===== config.mk =====
export PLATFORM = ihp-sg13g2
export DESIGN_NAME = addsub4_arbiter
export DESIGN_NICKNAME = d
export VERILOG_FILES = /design/src/rtl/addsub4_arbiter.sv
export SDC_FILE = /design/constraint.sdc
export NUM_CORES = 1
export LEC_CHECK = 0
export ABC_AREA = 1
export CORE_MARGIN = 24
export CORE_UTILIZATION = 40
export CTS_CLUSTER_DIAMETER = 50
export CTS_CLUSTER_SIZE = 7
export DETAILED_ROUTE_END_ITERATION = 8
export DONT_BUFFER_PORTS = 1
export SLEW_MARGIN = 10
export SYNTH_ARGS = -nofsm -noshare
export SYNTH_HDL_FRONTEND = slang
export SYNTH_SLANG_ARGS = --single-unit
export TNS_END_PERCENT = 50

===== constraint.sdc =====
create_clock -name clk -period 1 [get_ports clk]
set_input_delay 0.2 -clock clk [delete_from_list [all_inputs] [get_ports clk]]
set_output_delay 0.2 -clock clk [all_outputs]
set_load 0.01 [all_outputs]

===== src/rtl/addsub4_arbiter.sv =====
// addsub4_arbiter: round-robin arbiter/sequencer sharing one 4-bit add/sub
// datapath between two requesters, with a registered valid/ready response.
// Optional build macro OVERFLOW_FLAG_EN adds the rsp_ovf signed-overflow output.
module addsub4_arbiter #(
  parameter bit PRIO_INIT = 1'b0
) (
  input  logic       clk,
  input  logic       reset,
  input  logic       req0_valid,
  output logic       req0_ready,
  input  logic [3:0] req0_a,
  input  logic [3:0] req0_b,
  input  logic       req0_sub,
  input  logic       req1_valid,
  output logic       req1_ready,
  input  logic [3:0] req1_a,
  input  logic [3:0] req1_b,
  input  logic       req1_sub,
  output logic       rsp_valid,
  input  logic       rsp_ready,
  output logic       rsp_id,
  output logic [3:0] rsp_result,
  output logic       rsp_carry
`ifdef OVERFLOW_FLAG_EN
  ,
  output logic       rsp_ovf
`endif
);

  localparam int unsigned DW = 4;

  typedef enum logic [1:0] {
    IDLE = 2'd0,
    EXEC = 2'd1,
    RESP = 2'd2
  } state_t;

  state_t          state_q, state_d;
  logic            prio_q, prio_d;
  logic [DW-1:0]   op_a_q, op_a_d;
  logic [DW-1:0]   op_b_q, op_b_d;
  logic            op_sub_q, op_sub_d;
  logic            op_id_q, op_id_d;
  logic            rsp_valid_d;
  logic            rsp_id_d;
  logic [DW-1:0]   rsp_result_d;
  logic            rsp_carry_d;
  logic [DW:0]     sum_c;
  logic [DW-1:0]   resultv_c;
  logic            cout_c;
  logic            grant1_c;
`ifdef OVERFLOW_FLAG_EN
  logic            rsp_ovf_d;
  logic            ovf_c;
`endif

  // addSub4 datapath: subtraction as A + ~B + 1, so cout is the no-borrow flag
  assign sum_c     = {1'b0, op_a_q} + {1'b0, op_b_q ^ {DW{op_sub_q}}} + (DW+1)'(op_sub_q);
  assign resultv_c = sum_c[DW-1:0];
  assign cout_c    = sum_c[DW];

`ifdef OVERFLOW_FLAG_EN
  // Signed overflow: operand signs (B inverted for sub) agree but result sign differs
  assign ovf_c = ((op_a_q[DW-1] ^ op_sub_q) == op_b_q[DW-1]) &&
                 (resultv_c[DW-1] != op_a_q[DW-1]);
`endif

  // Requester 1 wins when alone or when both are valid and it holds priority
  assign grant1_c = req1_valid && (!req0_valid || prio_q);

  // Next-state, handshake and register-update logic
  always_comb begin
    state_d      = state_q;
    prio_d       = prio_q;
    op_a_d       = op_a_q;
    op_b_d       = op_b_q;
    op_sub_d     = op_sub_q;
    op_id_d      = op_id_q;
    rsp_valid_d  = rsp_valid;
    rsp_id_d     = rsp_id;
    rsp_result_d = rsp_result;
    rsp_carry_d  = rsp_carry;
`ifdef OVERFLOW_FLAG_EN
    rsp_ovf_d    = rsp_ovf;
`endif
    req0_ready   = 1'b0;
    req1_ready   = 1'b0;
    case (state_q)
      IDLE: begin
        if (reset) begin
          req0_ready = req0_valid && !grant1_c;
          req1_ready = req1_valid && grant1_c;
        end
        if (req0_ready) begin
          op_a_d   = req0_a;
          op_b_d   = req0_b;
          op_sub_d = req0_sub;
          op_id_d  = 1'b0;
          prio_d   = 1'b1;
          state_d  = EXEC;
        end else if (req1_ready) begin
          op_a_d   = req1_a;
          op_b_d   = req1_b;
          op_sub_d = req1_sub;
          op_id_d  = 1'b1;
          prio_d   = 1'b0;
          state_d  = EXEC;
        end
      end
      EXEC: begin
        rsp_result_d = resultv_c;
        rsp_carry_d  = cout_c;
        rsp_id_d     = op_id_q;
        rsp_valid_d  = 1'b1;
`ifdef OVERFLOW_FLAG_EN
        rsp_ovf_d    = ovf_c;
`endif
        state_d      = RESP;
      end
      RESP: begin
        if (rsp_valid && rsp_ready) begin
          rsp_valid_d = 1'b0;
          state_d     = IDLE;
        end
      end
      default: state_d = IDLE;
    endcase
  end

  // State and register update; reset drops any transaction in flight
  always_ff @(posedge clk or negedge reset) begin
    if (!reset) begin
      state_q    <= IDLE;
      prio_q     <= PRIO_INIT;
      op_a_q     <= '0;
      op_b_q     <= '0;
      op_sub_q   <= 1'b0;
      op_id_q    <= 1'b0;
      rsp_valid  <= 1'b0;
      rsp_id     <= 1'b0;
      rsp_result <= '0;
      rsp_carry  <= 1'b0;
`ifdef OVERFLOW_FLAG_EN
      rsp_ovf    <= 1'b0;
`endif
    end else begin
      state_q    <= state_d;
      prio_q     <= prio_d;
      op_a_q     <= op_a_d;
      op_b_q     <= op_b_d;
      op_sub_q   <= op_sub_d;
      op_id_q    <= op_id_d;
      rsp_valid  <= rsp_valid_d;
      rsp_id     <= rsp_id_d;
      rsp_result <= rsp_result_d;
      rsp_carry  <= rsp_carry_d;
`ifdef OVERFLOW_FLAG_EN
      rsp_ovf    <= rsp_ovf_d;
`endif
    end
  end

endmodule


# Yosys cells after proc, flatten, opt, wreduce, memory -nomap -nowiden
# Index checks and enable logic that the tools add are counted.
# classes
mux,22
n_bitwise,1
eq_ne,4
n_reduce_logical,13
addsub,2
# op_table
operator,count
4-bit 2-to-1 mux,4
1-bit 2-to-1 mux,13
2-bit 2-to-1 mux,3
2-bit case mux with 3 select lines,1
2-bit AND reduction,3
4-bit by 4-bit adder with 5-bit output,1
5-bit by 1-bit adder with 5-bit output,1
1-bit logical AND,4
2-bit nonzero test,2
4-bit XOR,1
"3-bit by 1-bit != test with 1-bit output, second input constant",1
"2-bit by 1-bit equality test with 1-bit output, second input constant",1
"2-bit equality test, second input constant",1
1-bit logical NOT,2
2-bit logical NOT,1
"2-bit != test, second input constant",1
1-bit case mux with 2 select lines,1
1-bit logical OR,1
# totals
out_inout_bits,9
ff_bits,20
in_bits,23
elab_cells,52

# Longest topological paths before layout
# depth
depth_word,9
ltp_mapped,9
ltp_nobuf,9

# Worst setup path before layout
# No wires, ideal clock.
# synth_path
path_kind,input -> register
start,in req0_valid
end,reg op_a_q[0]
setup_ns,0.123
t_arrival_ns,0.900
setup_slack_ns,-0.023
cell_stages,9
path_cell_list,inv_2 > o21ai_1 > nand3_1 > buf_4 > nor2b_2 > nand2b_1 > buf_8 > buf_16 > a21oi_2
# synth_between
elab_chain_cells,9
word_cells_on_any_way,13
# synth_rtl
item,line_no,text
"start, declared",9,"input logic req0_valid,"
1-bit logical NOT,69,assign grant1_c = req1_valid && (!req0_valid || prio_q);
1-bit logical OR,69,
1-bit logical AND,69,
1-bit logical NOT,91,req0_ready = req0_valid && !grant1_c;
1-bit logical AND,91,
1-bit 2-to-1 mux,90,if (reset) begin
1-bit 2-to-1 mux,88,case (state_q)
2-bit nonzero test (no line),--,
2-bit AND reduction (no line),--,
"end signal, assigned",149,op_a_q <= op_a_d;
"end, declared",40,"logic [DW-1:0] op_a_q, op_a_d;"
# Several ways; a longest one is shown, not always the timed one. The select of a mux whose other input is x is not followed.
# A chain may end at the register's enable or synchronous reset.

# Final worst setup path
# layout_path
start,reg prio_q
end,reg prio_q
# layout_between
elab_chain_cells,8
word_cells_on_any_way,12
# layout_rtl
item,line_no,text
"start, declared",39,"logic prio_q, prio_d;"
"start signal, assigned",148,prio_q <= prio_d;
1-bit logical OR *,69,
1-bit logical AND *,69,
1-bit logical NOT,91,
1-bit logical AND,91,
1-bit 2-to-1 mux,90,
1-bit 2-to-1 mux,88,
2-bit nonzero test (no line),--,
2-bit AND reduction (no line),--,
# Every way passes the cells marked *; elsewhere a longest branch is shown, timed or not. The select of a mux whose other input is x is not followed.

==> flow_summary_export.csv <==
group,metric,value,unit
floorplanning,taps,0,
drt,firstDrtPassIters,4,
drt,detail-route-antenna-nets,0,
clocking,holdBufCountCts,0,
synthesis,synth_fp_nets,144,
timing,worst_slew_pin_slew,0.156,ns
synthesis,seq_area_frac_synth,0.500,
synthesis,syn_area_per_cell,16.2,um2
placed_design,numPortBuffers,0,
grt,grtUsageTotal,0.0343,
synthesis,synthCells,121,
drt,first_iter_violations,49,
setup_path,critPathMostFrequentCell,"buf_1",
setup_path,critPathTopFamily,"buffers and inverters",
timing,hold_viol,0,
worst_hold_path,hold_path_class,"in2reg",
setup_path,critPathKind,"reg2reg",
setup_path,cp.required,1.07,ns
grt,grt_overflow_total,0,
setup_path,r2r_setup_slack,-0.12,ns
floorplanning,io_pins,32,
worst_hold_path,min_path_cells,1,
status,status,"finished with violations",
clocking,clock-root-buffer,"buf_4",
timing,setup_viol,8,
clocking,cts_tree,"built",
placed_design,place_area,0.00197,mm2
grt,grt_pass1_vias,854,
floorplanning,fp.dieW,118,um
placed_design,dp_hpwl,2570,um
floorplanning,start_util,0.438,
grt,grt_use_metal2,0.0832,
finish,area_growth,15.1,%
clocking,cts.sinks,20,
grt,grt_pass1_wl,5180,um
timing,final_max_slew_viol_count,0,
power,peakVddDrop,16.5,mV
finish,nets,170,
worst_hold_path,hp-start,"rsp_ready",
timing,worst_slack,-0.125,ns
setup_path,r2r_cells,11,
setup_path,timing.rr.end,"prio_q$_DFFE_PN0P_",
clocking,clkTransAtPathRegs,0.04,ns
floorplanning,core_area,0.00447,mm2
setup_path,crit_arrival,1.20,ns
grt,antenna_found_initial,0,
timing,holdWs,0.0890,ns
drt,drc,0,
drt,routedWlPerCell,23.7,um
setup_path,setup.worst_path.end_class,"register",
floorplanning,die_y,118,um
clocking,worstSkewPairLatency,0.18,ns
synthesis,yosysUniqueCellTypes,20,
clocking,htreeDepth,2,
timing,post-route-period-util,1.12,
grt,use_metal3,0.0568,
setup_path,critPathBufInv,10,
drt,vias_per_cell,5.75,
setup_path,worstPathMaxFanout,2,
floorplanning,die-area,0.0139,mm2
synthesis,synth-seq-cells,20,
finish,drive_gt1_frac,0.276,
timing,period_minus_slack,1.12,ns
placed_design,gp_congestion,0.516,
clocking,cts_buffers,5,
setup_path,r2r-start,"prio_q$_DFFE_PN0P_",
floorplanning,placementRows,17,
run,max-cap-violations,0,
setup_path,crit_slowest_cell,"dfrbpq_1",
timing,drv_fanout,0,
worst_hold_path,worstHoldEndpoint,"rsp_valid$_DFFE_PN0P_",
setup_path,start_kind,"register",
timing,slew_headroom,0.938,
finish,fillers,258,
status,violations,"setup timing",
drt,vias,834,
synthesis,syn-cell-area,0.00196,mm2
grt,metal4_usage,0,
grt,grt_start_max_net_pins,23,
clocking,clock_path_buffers,2,
setup_path,max_stage_delay,0.19,ns
synthesis,synth_warnings,1,
setup_path,cp-startpoint,"prio_q$_DFFE_PN0P_",
finish,stdcell_area,0.00226,mm2
drt,wl,3430,um
timing,rsz0062_at_grt,"true",
finish,diodes,0,
power,p_per_area,1460,mW/mm2
power,leakagePower,153,nW
timing,skew,0.00285,ns
grt,top_usage_layer,"Metal2",
timing,max_freq,0.889,GHz
setup_path,crit_path_cell_trace,"buf_1 > buf_1 > buf_1 > buf_1 > buf_1 > buf_1 > buf_1 > buf_1 > buf_1 > buf_1 > a21o_1",
final cells by class:
class                      count  area [um2]  share of cell area
inverter                      13        85.3              0.0378
multi-input combinational     84         869               0.385
timing repair buffer          23         247               0.109
clock buffer                   5        72.6              0.0322
sequential                    20         982               0.435
placed cells by master, fill, tap and decap left out, drive strengths merged:
| cell | count |
|---|---|
| nand2 | 9 |
| buf | 28 |
| inv | 13 |
| o21ai | 12 |
| nand3 | 2 |
| a22oi | 2 |
| a21o | 2 |
| a21oi | 15 |
| dfrbpq | 20 |
| nand2b | 11 |
| nor2b | 6 |
| xnor2 | 7 |
| nor2 | 17 |
| nor3 | 1 |
how the worst max path moves through the flow:
stage / cells after the start / end / slack (ns)
after floorplan: 9 / op_a_q[0]$_DFFE_PN0P_ / -0.02
after CTS: 7 / op_a_q[0]$_DFFE_PN0P_ / -0.01
after detailed placement: 7 / op_a_q[2]$_DFFE_PN0P_ / -0.06
after global routing: 11 / prio_q$_DFFE_PN0P_ / -0.21
after global placement: 7 / op_a_q[2]$_DFFE_PN0P_ / -0.02
final: 11 / prio_q$_DFFE_PN0P_ / -0.12
per-stage QoR:
| stage | cells | setup WS (ns) | TNS (ns) | util | power [mW] |
|---|---|---|---|---|---|
| finish | 145 | -0.125 | -0.201 | 0.504 | 3.30 |
| global route | 145 | -0.213 | -1.39 | 0.504 | 3.56 |
| CTS | 135 | -0.0131 | -0.0729 | 0.469 | 3.12 |
| detailed placement | 128 | -0.0605 | -0.259 | 0.439 | 2.73 |
| global placement | 128 | -0.0208 | -0.0863 | 0.439 | 2.70 |
| floorplan | 121 | -0.0195 | -0.175 | - | 2.58 |
flip-flops by register name (all words and copies together), names as in the netlist:
name and flops:
rsp_carry 1, rsp_valid 1, op_b_q 4, rsp_id 1, prio_q 1, op_a_q 4, op_sub_q 1, state_q 2
rsp_result 4, op_id_q 1
logic make-up after synthesis:
| logic type | count (synthesis) | synth area share |
|---|---|---|
| compound gates | 31 | 0.174 |
| flops | 20 | 0.500 |
| xor+xnor | 7 | 0.0519 |
| buf+inv | 17 | 0.0833 |
| simple gates | 46 | 0.191 |
cell usage after synthesis (all sizes together):
cell	count	area [um2]
nor2b	6	58.1
a21o	2	25.4
inv	13	72.6
o21ai	12	109
a21oi	15	185
buf	4	90.7
a22oi	2	21.7
nand3	2	18.1
nand2b	11	99.8
nand2	9	65.3
nor2	17	123
dfrbpq	20	980
nor3	1	9.07
xnor2	7	102
repair_timing:
| item | CTS | global route |
|---|---|---|
| pin swaps | 3 | 2 |
| endpoints found under the setup margin | 7 | 14 |
| setup buffers | 2 | 10 |
| gates resized for setup | 9 | 18 |
power by group:
part           total [mW]  switching [mW]  internal, mW
clock               0.347           0.164         0.183
combinational        1.17           0.584         0.586
sequential           1.78           0.198          1.58
layer usage:
layer / part of all wire / wire length, um / vias to the layer above
Metal5: 0 / 0 / -
Metal4: 0.018 / 62 / 0
Metal3: 0.45 / 1530 / 12
Metal2: 0.54 / 1840 / 366
Metal1: - / - / 456
Power figures use the tool's default switching activity.
